`src/rtl/mfcc_pkg.sv`:
```
// Shared MFCC pipeline definitions: FSM encoding, binary32 constants and
// the stage payloads of the squared-magnitude datapath.
package mfcc_pkg;

    localparam logic [1:0] ST_IDLE  = 2'd0;
    localparam logic [1:0] ST_READ  = 2'd1;
    localparam logic [1:0] ST_DRAIN = 2'd2;
    localparam logic [1:0] ST_DONE  = 2'd3;

    localparam logic [31:0] FP_ZERO = 32'h0000_0000;
    localparam logic [31:0] FP_INF  = 32'h7F80_0000;
    localparam logic [31:0] FP_QNAN = 32'h7FC0_0000;

    localparam int unsigned FP_BIAS    = 127;
    localparam int unsigned FP_EXP_MAX = 255;

    // Stage 1: classified operand and top 25 bits of the 48-bit mantissa square
    typedef struct packed {
        logic        nan;
        logic        inf;
        logic        zero;
        logic [7:0]  exp;
        logic [24:0] prod;
    } sq_raw_t;

    // Stage 2: normalised square, man includes the hidden bit (0 means zero)
    typedef struct packed {
        logic        nan;
        logic        inf;
        logic [7:0]  exp;
        logic [23:0] man;
    } sq_t;

    // Stage 3: aligned sum before final normalisation
    typedef struct packed {
        logic        nan;
        logic        inf;
        logic [7:0]  exp;
        logic [24:0] sum;
    } sum_t;

endpackage

```
`src/rtl/fft_power_spectrum_if.sv`:
```
// Memory-side bus of the power stage: FFT result read port and power write port.
interface fft_power_spectrum_if #(
    parameter int unsigned ADDR_WIDTH = 12,
    parameter int unsigned DATA_WIDTH = 32
);
    logic [ADDR_WIDTH-1:0] addr_rd;
    logic [DATA_WIDTH-1:0] data_rd_real;
    logic [DATA_WIDTH-1:0] data_rd_image;
    logic                  wr_ena_pow;
    logic [ADDR_WIDTH-1:0] addr_pow;
    logic [DATA_WIDTH-1:0] data_pow;

    modport master (
        output addr_rd,
        input  data_rd_real,
        input  data_rd_image,
        output wr_ena_pow,
        output addr_pow,
        output data_pow
    );

    modport slave (
        input  addr_rd,
        output data_rd_real,
        output data_rd_image,
        input  wr_ena_pow,
        input  addr_pow,
        input  data_pow
    );
endinterface

```
`src/rtl/fp_sq_sum.sv`:
```
// PIPE_LAT-stage binary32 re^2 + im^2 (truncating, denormals flushed, sign dropped).
// Stages: decode+multiply, normalise squares, align+add, pack (+ optional delay).
module fp_sq_sum
    import mfcc_pkg::*;
#(
    parameter int unsigned PIPE_LAT = 4
)(
    input  logic        clk,
    input  logic        rst_n,
    input  logic [31:0] re,
    input  logic [31:0] im,
    output logic [31:0] pow
);
    localparam int unsigned TAIL = (PIPE_LAT > 4) ? PIPE_LAT - 3 : 1;

    // Classify the magnitude bits and square the 24-bit significand
    function automatic sq_raw_t decode_sq(input logic [30:0] x);
        sq_raw_t r;
        r.nan  = (&x[30:23]) & (|x[22:0]);
        r.inf  = (&x[30:23]) & ~(|x[22:0]);
        r.zero = ~(|x[30:23]);
        r.exp  = x[30:23];
        r.prod = 25'((48'({1'b1, x[22:0]}) * 48'({1'b1, x[22:0]})) >> 23);
        return r;
    endfunction

    // Exponent 2e-bias (+1 if the product carried), with underflow/overflow
    function automatic sq_t norm_sq(input sq_raw_t a);
        sq_t        r;
        logic [9:0] u;
        r     = '0;
        r.nan = a.nan;
        u     = {1'b0, a.exp, 1'b0} + {9'd0, a.prod[24]};
        if (!a.nan) begin
            if (a.inf || (u >= 10'(FP_BIAS + FP_EXP_MAX))) begin
                r.inf = 1'b1;
            end else if (!a.zero && (u > 10'(FP_BIAS))) begin
                r.exp = 8'(u - 10'(FP_BIAS));
                r.man = a.prod[24] ? a.prod[24:1] : a.prod[23:0];
            end
        end
        return r;
    endfunction

    // Align the smaller square by truncating right shift and add
    function automatic sum_t add_sq(input sq_t a, input sq_t b);
        sum_t        r;
        sq_t         big;
        sq_t         sml;
        logic [7:0]  diff;
        logic [23:0] aligned;
        if (a.exp >= b.exp) begin
            big = a;
            sml = b;
        end else begin
            big = b;
            sml = a;
        end
        diff    = big.exp - sml.exp;
        aligned = (diff > 8'd23) ? 24'd0 : (sml.man >> diff);
        r.nan   = a.nan | b.nan;
        r.inf   = a.inf | b.inf;
        r.exp   = big.exp;
        r.sum   = {1'b0, big.man} + {1'b0, aligned};
        return r;
    endfunction

    // Normalise by at most one right shift and apply special-value overrides
    function automatic logic [31:0] pack_sum(input sum_t s);
        logic [31:0] r;
        r = FP_ZERO;
        if (s.nan) begin
            r = FP_QNAN;
        end else if (s.inf) begin
            r = FP_INF;
        end else if (s.sum[24]) begin
            if (s.exp == 8'd254) r = FP_INF;
            else                 r = {1'b0, s.exp + 8'd1, s.sum[23:1]};
        end else begin
            r = {1'b0, s.exp, s.sum[22:0]};
        end
        return r;
    endfunction

    sq_raw_t              s1_re;
    sq_raw_t              s1_im;
    sq_t                  s2_re;
    sq_t                  s2_im;
    sum_t                 s3;
    logic [TAIL-1:0][31:0] out_q;
    logic                 sign_unused;

    assign sign_unused = re[31] ^ im[31];

    // Datapath pipeline registers
    always_ff @(posedge clk or negedge rst_n) begin
        if (!rst_n) begin
            s1_re <= '0;
            s1_im <= '0;
            s2_re <= '0;
            s2_im <= '0;
            s3    <= '0;
            out_q <= '0;
        end else begin
            s1_re    <= decode_sq(re[30:0]);
            s1_im    <= decode_sq(im[30:0]);
            s2_re    <= norm_sq(s1_re);
            s2_im    <= norm_sq(s1_im);
            s3       <= add_sq(s2_re, s2_im);
            out_q[0] <= pack_sum(s3);
            for (int i = 1; i < int'(TAIL); i++) begin
                out_q[i] <= out_q[i-1];
            end
        end
    end

    assign pow = out_q[TAIL-1];

endmodule

```
`src/rtl/fft_power_spectrum.sv`:
```
// Post-FFT power stage: streams bins 0..N/2 out of the FFT result memories and
// writes |X[k]|^2 (binary32) to the power memory.
// Optional running peak tracker enabled by defining POW_PEAK_EN.
module fft_power_spectrum
    import mfcc_pkg::*;
#(
    parameter int unsigned ADDR_WIDTH = 12,
    parameter int unsigned DATA_WIDTH = 32,
    parameter int unsigned RD_LAT     = 2,
    parameter int unsigned PIPE_LAT   = 4
)(
    input  logic                  clk,
    input  logic                  rst_n,
    input  logic                  ena_mag,
    input  logic [ADDR_WIDTH-1:0] max_point_fft,
    fft_power_spectrum_if.master  mem,
`ifdef POW_PEAK_EN
    output logic [ADDR_WIDTH-1:0] peak_addr,
    output logic [DATA_WIDTH-1:0] peak_val,
`endif
    output logic                  busy,
    output logic                  done
);
    localparam int unsigned DEPTH = RD_LAT + PIPE_LAT;

    logic [1:0]                       state;
    logic [1:0]                       next_state;
    logic [ADDR_WIDTH-1:0]            last_addr;
    logic [ADDR_WIDTH-1:0]            addr_next_c;
    logic                             busy_next_c;
    logic                             done_next_c;
    logic                             drained_c;
    logic                             start_c;
    logic [DEPTH-1:0]                 vld;
    logic [DEPTH-1:0][ADDR_WIDTH-1:0] tag;
    logic [DATA_WIDTH-1:0]            pow;
    logic                             n_lsb_unused;

    assign n_lsb_unused = max_point_fft[0];
    assign start_c      = (state == ST_IDLE) && ena_mag;
    assign drained_c    = ~(|vld[DEPTH-2:0]);

    // State register
    always_ff @(posedge clk or negedge rst_n) begin
        if (!rst_n) state <= ST_IDLE;
        else        state <= next_state;
    end

    // Next state, next address and next status flags
    always_comb begin
        next_state  = state;
        addr_next_c = '0;
        busy_next_c = 1'b0;
        done_next_c = 1'b0;
        case (state)
            ST_IDLE: begin
                if (ena_mag) next_state = ST_READ;
            end
            ST_READ: begin
                if (mem.addr_rd == last_addr) next_state = ST_DRAIN;
                else                          addr_next_c = mem.addr_rd + ADDR_WIDTH'(1);
            end
            ST_DRAIN: begin
                if (drained_c) next_state = ST_DONE;
            end
            ST_DONE: begin
                next_state = ST_IDLE;
            end
            default: begin
                next_state = ST_IDLE;
            end
        endcase
        busy_next_c = (next_state == ST_READ) || (next_state == ST_DRAIN);
        done_next_c = (next_state == ST_DONE);
    end

    // Registered read address, status flags and latched last bin index N/2
    always_ff @(posedge clk or negedge rst_n) begin
        if (!rst_n) begin
            mem.addr_rd <= '0;
            busy        <= 1'b0;
            done        <= 1'b0;
            last_addr   <= '0;
        end else begin
            mem.addr_rd <= addr_next_c;
            busy        <= busy_next_c;
            done        <= done_next_c;
            if (start_c) last_addr <= {1'b0, max_point_fft[ADDR_WIDTH-1:1]};
        end
    end

    // Valid/bin-index shift register covering memory and datapath latency
    always_ff @(posedge clk or negedge rst_n) begin
        if (!rst_n) begin
            vld <= '0;
            tag <= '0;
        end else begin
            vld <= {vld[DEPTH-2:0], (state == ST_READ)};
            tag <= {tag[DEPTH-2:0], mem.addr_rd};
        end
    end

    fp_sq_sum #(
        .PIPE_LAT (PIPE_LAT)
    ) u_sq_sum (
        .clk   (clk),
        .rst_n (rst_n),
        .re    (mem.data_rd_real),
        .im    (mem.data_rd_image),
        .pow   (pow)
    );

    assign mem.wr_ena_pow = vld[DEPTH-1];
    assign mem.addr_pow   = tag[DEPTH-1];
    assign mem.data_pow   = pow;

`ifdef POW_PEAK_EN
    // Running maximum over raw bits; strict compare keeps the lowest tied bin
    always_ff @(posedge clk or negedge rst_n) begin
        if (!rst_n) begin
            peak_addr <= '0;
            peak_val  <= '0;
        end else if (start_c) begin
            peak_addr <= '0;
            peak_val  <= '0;
        end else if (vld[DEPTH-1] && (pow > peak_val)) begin
            peak_addr <= tag[DEPTH-1];
            peak_val  <= pow;
        end
    end
`endif

endmodule
```
`src/flat_wrapper.sv`:
```
// flat-port wrapper written by rule: the top's interface ports become plain ports
module fft_power_spectrum_flat import mfcc_pkg::*;
#(
    parameter int unsigned ADDR_WIDTH = 12,
    parameter int unsigned DATA_WIDTH = 32,
    parameter int unsigned RD_LAT     = 2,
    parameter int unsigned PIPE_LAT   = 4
)
  (clk, rst_n, ena_mag, max_point_fft, busy, done, mem_addr_rd, mem_data_rd_real, mem_data_rd_image, mem_wr_ena_pow, mem_addr_pow, mem_data_pow);
  fft_power_spectrum_if #(.ADDR_WIDTH(ADDR_WIDTH), .DATA_WIDTH(DATA_WIDTH)) mem_i ();
  input  logic clk;
  input  logic rst_n;
  input  logic ena_mag;
  input  logic [ADDR_WIDTH-1:0] max_point_fft;
  output logic busy;
  output logic done;
  output wire logic [$bits(mem_i.addr_rd)-1:0] mem_addr_rd;
  input wire logic [$bits(mem_i.data_rd_real)-1:0] mem_data_rd_real;
  input wire logic [$bits(mem_i.data_rd_image)-1:0] mem_data_rd_image;
  output wire logic [$bits(mem_i.wr_ena_pow)-1:0] mem_wr_ena_pow;
  output wire logic [$bits(mem_i.addr_pow)-1:0] mem_addr_pow;
  output wire logic [$bits(mem_i.data_pow)-1:0] mem_data_pow;
  assign mem_addr_rd = mem_i.addr_rd;
  assign mem_i.data_rd_real = mem_data_rd_real;
  assign mem_i.data_rd_image = mem_data_rd_image;
  assign mem_wr_ena_pow = mem_i.wr_ena_pow;
  assign mem_addr_pow = mem_i.addr_pow;
  assign mem_data_pow = mem_i.data_pow;
  fft_power_spectrum #(.ADDR_WIDTH(ADDR_WIDTH), .DATA_WIDTH(DATA_WIDTH), .RD_LAT(RD_LAT), .PIPE_LAT(PIPE_LAT)) u_core (.clk(clk), .rst_n(rst_n), .ena_mag(ena_mag), .max_point_fft(max_point_fft), .mem(mem_i), .busy(busy), .done(done));
endmodule
```
`config.mk`:
```
export PLATFORM = ihp-sg13g2
export DESIGN_NAME = fft_power_spectrum_flat
export DESIGN_NICKNAME = d
export VERILOG_FILES = /design/src/rtl/mfcc_pkg.sv /design/src/rtl/fft_power_spectrum_if.sv /design/src/rtl/fp_sq_sum.sv /design/src/rtl/fft_power_spectrum.sv /design/src/flat_wrapper.sv
export SDC_FILE = /design/constraint.sdc
export NUM_CORES = 2
export LEC_CHECK = 0
export ABC_AREA = 1
export BUFFER_PORTS_ARGS = -buffer_cell sg13g2_buf_2
export CAP_MARGIN = 10
export CORE_UTILIZATION = 30
export CTS_CLUSTER_DIAMETER = 80
export DETAILED_ROUTE_END_ITERATION = 12
export GPL_TIMING_DRIVEN = 0
export PLACE_DENSITY = 0.47
export SKIP_LAST_GASP = 1
export SYNTH_ARGS = -nofsm -noshare
export SYNTH_HDL_FRONTEND = slang
export SYNTH_HIERARCHICAL = 1
export SYNTH_SLANG_ARGS = --single-unit
```
`constraint.sdc`:
```
create_clock -name clk -period 10.8 [get_ports clk]
set_clock_uncertainty 0.15 [all_clocks]
set_input_delay 2.7 -clock clk [delete_from_list [all_inputs] [get_ports clk]]
set_output_delay 2.7 -clock clk [all_outputs]
set_load 0.02 [all_outputs]
```
* Word level (Yosys, flattened, before mapping)
Cells that the tools add are included.
W data, S select, Z words.
** Word-level totals
- Bits in read-only memories :: 0
- Bits in latches :: 0
- Flip-flop bits (word level) :: 312
- Output and inout bits :: 59
- Memories kept :: 0
- RAM bits :: 0
- Input port bits :: 79
** Operators by class
- Div/mod/pow operators :: 0
- $lt $le $gt $ge :: 6
- Bitwise gates (word level) :: 10
- Equality and inequality tests :: 8
- Multiply operators :: 2
- Muxes and demuxes :: 23
- Shifts and indexed selects :: 1
- $add $sub $neg :: 8
- Reductions and logical operators :: 16
** Operator list (count)
- $mux W32 :: 9
- $mul A24 B24 Y48 :: 2
- $mux W24 :: 3
- $mux W33 :: 2
- $reduce_or A23 Y1 :: 2
- $mux W31 :: 1
- $add A24 B24 Y25 :: 1
- $mux W12 :: 2
- $shr A24 B8 Y24 :: 1
- $add A9 B1 Y10 :: 2
- $ge A10 B9 Y1 const B :: 2
- $gt A10 B7 Y1 const B :: 2
- $reduce_and A8 Y1 :: 2
- $reduce_or A8 Y1 :: 2
- $sub A8 B7 Y8 const B :: 2
- $add A12 B1 Y12 const B :: 1
- $eq A12 B11 Y1 :: 1
- $add A8 B1 Y8 const B :: 1
- $eq A2 B2 Y1 const B :: 4
- $eq A8 B8 Y1 const B :: 1
- $ge A8 B8 Y1 :: 1
- $gt A8 B5 Y1 const B :: 1
- $pmux W2 S4 :: 1
- $sub A8 B8 Y8 :: 1
- other kinds (11) :: 27

* Logic depth before layout (Yosys ltp)
- Depth in word-level cells :: 6
- Gate-level depth with buffers :: 60
- Depth with buffers taken out :: 57

* By module
Netlist, hierarchy kept.
** By module, submodules not included
- fp_sq_sum :: instances 1, cells an instance 7355, seq. area each 10091.7 um^2, area each 82016.0 um^2
- fft_power_spectrum :: instances 1, cells an instance 230, seq. area each 5143.8 um^2, area each 6212.5 um^2

* Least setup slack after synthesis
OpenSTA, ideal clock, no wires.
- Kind :: input port to flip-flop
- Start point :: input mem_data_rd_image[22]
- End point :: register u_core/u_sq_sum/s1_im[23] in the netlist's numbering
- Path slack :: 4430 ps
- Data arrival time :: 6097 ps
- Required time :: 10527 ps
- Setup time :: 123 ps
- Cell stages on the path :: 35
- Buffers on the path :: 2
- Path through :: buf_16 inv_4 buf_16 o21ai_1 o21ai_1 xnor2_1 xor2_1 xnor2_1 xor2_1 xor2_1 xor2_1 xor2_1 xor2_1 xor2_1 xor2_1 xor2_1 xor2_1 xnor2_1 nor2b_2 nor2_2 inv_2 nor2_2 a21oi_2 inv_1 a21oi_1 nand2_2 a221oi_1 o21ai_1 nand2b_1 nand2_2 nand2_2 nand2_2 nand3_1 nand4_1 xnor2_1
** Between the ends
- Longest elaborated chain between the ends :: 1
** RTL lines
- start: declaration :: RTL line flat_wrapper.sv:19 : input wire logic [$bits(mem_i.data_rd_image)-1:0] mem_data_rd_image;
- $mul A24 B24 Y48 :: RTL line fp_sq_sum.sv:23 : r.prod = 25'((48'({1'b1, x[22:0]}) * 48'({1'b1, x[22:0]})) >> 23);
- end signal: assignment :: RTL line fp_sq_sum.sv:106 : s1_im <= decode_sq(im[30:0]);
- end: declaration :: RTL line fp_sq_sum.sv:86 : sq_raw_t s1_im;
No other way between the ends.
A chain may end at the register's enable or synchronous reset.

* Worst setup path after layout
- Start point :: input mem_data_rd_image[12]
- End point :: register u_core/u_sq_sum/s1_im[23] in the netlist's numbering
Same word-level chain as after synthesis.

==> impl_results.md <==
* CP Data Arrival Time at between 7000 and 8000 ps
* Clock root cell: buf_16
* Maximum number of pins on one net before global-route repair at 9
* Hold Startpoint: u_core/tag[53]$_DFF_PN0_
* Num tapcells at 0
* Grt total ovfl at 0
* CTS buffer count at 49
* GRT Total Usage at 0.0905
* Vias in the first global route at approximately 48k
* Main combinational cell family by area after synthesis: simple AND/OR/NAND/NOR gates
* Routability cong. at 0.506
* H-tree depth at 3
* Post_cts resized at 0
* Synthesized area per cell at 11.6 um2
* Tmin final at between 7000 and 8000 ps
* Fin util at 0.318
* Final setup viols at 0
* Reg2Reg Launch Point: u_core/u_sq_sum/s2_re[26]$_DFF_PN0_
* Cells on worst reg2reg path at 41
* Max Cap Viol at 0
* CP Class: primary input to flop
* WL final at between 200000 and 250000 um
* Initial antenna violation count at 0
* Area Overhead vs Synth at 5.63%
* Final nets at a little over 8k
* Initial DRC count at between 2k and 3k
* CTS sink cnt at 311
* Period utilisation layout at 0.740
* Slowest-stage cell, CP: buf_1
* CP max FO at 8
* Reg-to-reg endpoint: u_core/u_sq_sum/s3[23]$_DFF_PN0_
* Area share of and/or/nand/nor cells after synthesis at 0.275
* Vias per Instance at between 6 and 7
* Hold Path Class: flop to flop
* Reg-to-reg setup timing slack at slightly below 6000 ps
* CTS tree: done
* Maximum clock path buffer count at 3
* ANT cells at 0
* Compound-Gate Fraction of Synth Area at 0.165
* Synth unique cells at 43
* Core area at 0.293 mm2
* DRC Markers at 0
* Fin. Hold Viols at 0
* Post-DRT Antenna Nets at 0
* Worst setup SP type: primary input
* Clock transition at the registers of the reported paths at ~20 ps
* Routing usage on Metal3 at 0.156
* Mux contribution to synthesized area at 0.00187
* Post CTS Setup Buffer Count at 0
* Hold Crit Depth at 0
* CP bufs+invs at 8
* Worst-margin pin slew at a little over 800 ps
* Peak Freq at between 100 and 150 MHz
* Die area at between 0.3 and 0.4 mm2
* Synth Register Bits at slightly above 300
* Per-cell routed wire length at around 30 um
* Starting Density at 0.301
* Post-Syn Nets at about 7.7k
* XOR/XNOR share of the synthesized area at 0.261
* Status: complete, no violations
* Skew-Pair Late Insertion Delay at about 270 ps
* Setup tns final at 0 ps
* Crit path required time at 10790 ps
* Hold EP: u_core/mem.addr_pow[5]$_DFF_PN0_
* Ys flop type: dfrbpq_1
* DR vias at 48.3k
* Number of max-fanout violations in the final report at 0
* Worst path most repeated cell: xor2_1
* RSZ-0062 raised after global routing: no
* Die Width at approximately 580 um
* Worst Setup End Kind: flop
* PortBufs at 88
* Yosys warning total at 5
* Num ports at 138
* Placed Instances at around 8k
* Cell Count, Final, Fillers Out at about 8k
* Post-Syn Instances at about 7.6k
* Drt first pass iters at 5
* Fin. max-slew vios at 0
* Metal2 Usage GRT at 0.201
* Metal4 GRT Util at 0.00743
* Hold buffers post-CTS at 0
* Most Crowded Layer GR: Metal2
* Die span in y at approximately 580 um
* First-pass GRT wire length at between 300000 and 400000 um
* Layout cell share with drive strength beyond 1 at 0.0904
* CP max stage delay at 370 ps
* Relative slew slack at 0.678
* HPWL Detailed at slightly above 200000 um
* Fin Hold WS at roughly 37 ps
* Largest delay share family, worst path: XOR/XNOR gates
* Rows at between 100 and 150
* Syn Std Cell Area at 0.0882 mm2
* Post-synthesis sequential area ratio at 0.173
## cell type report
class | instances | area [um2]
Fill cell | 20300 | 200000
Multi-Input combinational cell | 6040 | 62000
Sequential cell | 311 | 15200
Buffer | 367 | 6010
Inverter | 866 | 5010
Timing Repair Buffer | 348 | 2690
Clock buffer | 51 | 2270
Clock inverter | 2 | 12.7
Tie cell | 1 | 7.26
## metrics by stage
step,setup WS (ps),instance area (um2)
after global placement,3360,89000
after CTS,2870,93200
after floorplan,4430,88200
after global routing,2370,93200
after detailed placement,2570,90900
final,2810,93200
## layer usage
layer | routed length [um] | vias up
Metal1 | - | 24800
Metal2 | 113000 | 21800
Metal3 | 111000 | 1562
Metal4 | 14900 | 115
Metal5 | 1980 | -
## state kept, by name, summed over array words and instances, names as in the netlist
signal	count
u_core/u_sq_sum/s1_im	36
u_core/u_sq_sum/s1_re	36
u_core/u_sq_sum/pow	31
u_core/last_addr	11
u_core/mem.addr_pow	12
u_core/tag	60
u_core/done	1
u_core/u_sq_sum/s2_re	34
u_core/vld	6
u_core/mem.addr_rd	12
u_core/state	2
u_core/busy	1
u_core/u_sq_sum/s2_im	34
u_core/u_sq_sum/s3	35
## Yosys cell counts, types with 50 or more instances
master    number  share of area
xor2_1       731           0.12
o21ai_1      489          0.050
and2_1       215          0.022
inv_2         61         0.0050
buf_1        117         0.0096
nor3_1        55         0.0057
nor2_1       679          0.056
buf_2         66         0.0068
nand2_2      117          0.014
buf_4         50         0.0082
nand2b_1     148          0.015
a21o_1       189          0.027
dfrbpq_1     311           0.17
buf_8        103          0.028
inv_1        774          0.048
nand2_1     1141          0.094
nand3_1      150          0.015
nor2_2        67         0.0083
a21oi_1      643          0.066
xnor2_1      856           0.14
a22oi_1      154          0.019
nor2b_1      250          0.026
## logic make-up after synthesis
group                  count (synthesis)
other                                  1
flip-flops                           311
AND/OR/NAND/NOR                     2955
AO/OA/AOI/OAI                       1489
XOR/XNOR                            1587
buffers and inverters               1233
multiplexers                           9
## how the worst max path moves through the flow
| stage | startpoint | endpoint | slack, ps | cells after the start |
|---|---|---|---|---|
| 6_report | mem_data_rd_image[12] | u_core/u_sq_sum/s1_im[23]$_DFF_PN0_ | 2810 | 36 |
| 2_1_floorplan | mem_data_rd_image[22] | u_core/u_sq_sum/s1_im[23]$_DFF_PN0_ | 4430 | 35 |
| 5_1_grt | mem_data_rd_image[12] | u_core/u_sq_sum/s1_im[23]$_DFF_PN0_ | 2370 | 36 |
| 4_1_cts | mem_data_rd_image[12] | u_core/u_sq_sum/s1_im[23]$_DFF_PN0_ | 2870 | 36 |
| 3_3_place_gp | mem_data_rd_image[12] | u_core/u_sq_sum/s1_im[23]$_DFF_PN0_ | 3360 | 33 |
| 3_5_place_dp | mem_data_rd_image[12] | u_core/u_sq_sum/s1_im[23]$_DFF_PN0_ | 2570 | 36 |
## layout by cell type, fill, tap and decap left out, types with 2 or more instances in the layout
master    instances
inv_1           775
nor2b_1         250
and2_1          215
a21o_1          189
a22oi_1         154
nand3_1         150
xor2_1          731
o21ai_1         489
nor3_2            7
inv_2            62
xnor2_1         856
buf_4            50
buf_1           377
a21oi_2           8
nor4_2            3
nor2_2           67
a221oi_1          5
nand2_1        1141
nand2_2         117
or2_1            19
inv_8             2
a21oi_1         643
nor4_1           15
mux2_1            8
dfrbpq_1        311
nor2_1          679
and3_1            8
nor3_1           55
nand2b_1        148
nand4_1          43
inv_4            29
buf_8           105
nand2b_2         13
buf_16           80
buf_2           154
nor2b_2          21
Power is left out: the tool's default activity adds up to more than one toggle a clock period on the data nets, which glitch-free logic cannot reach.
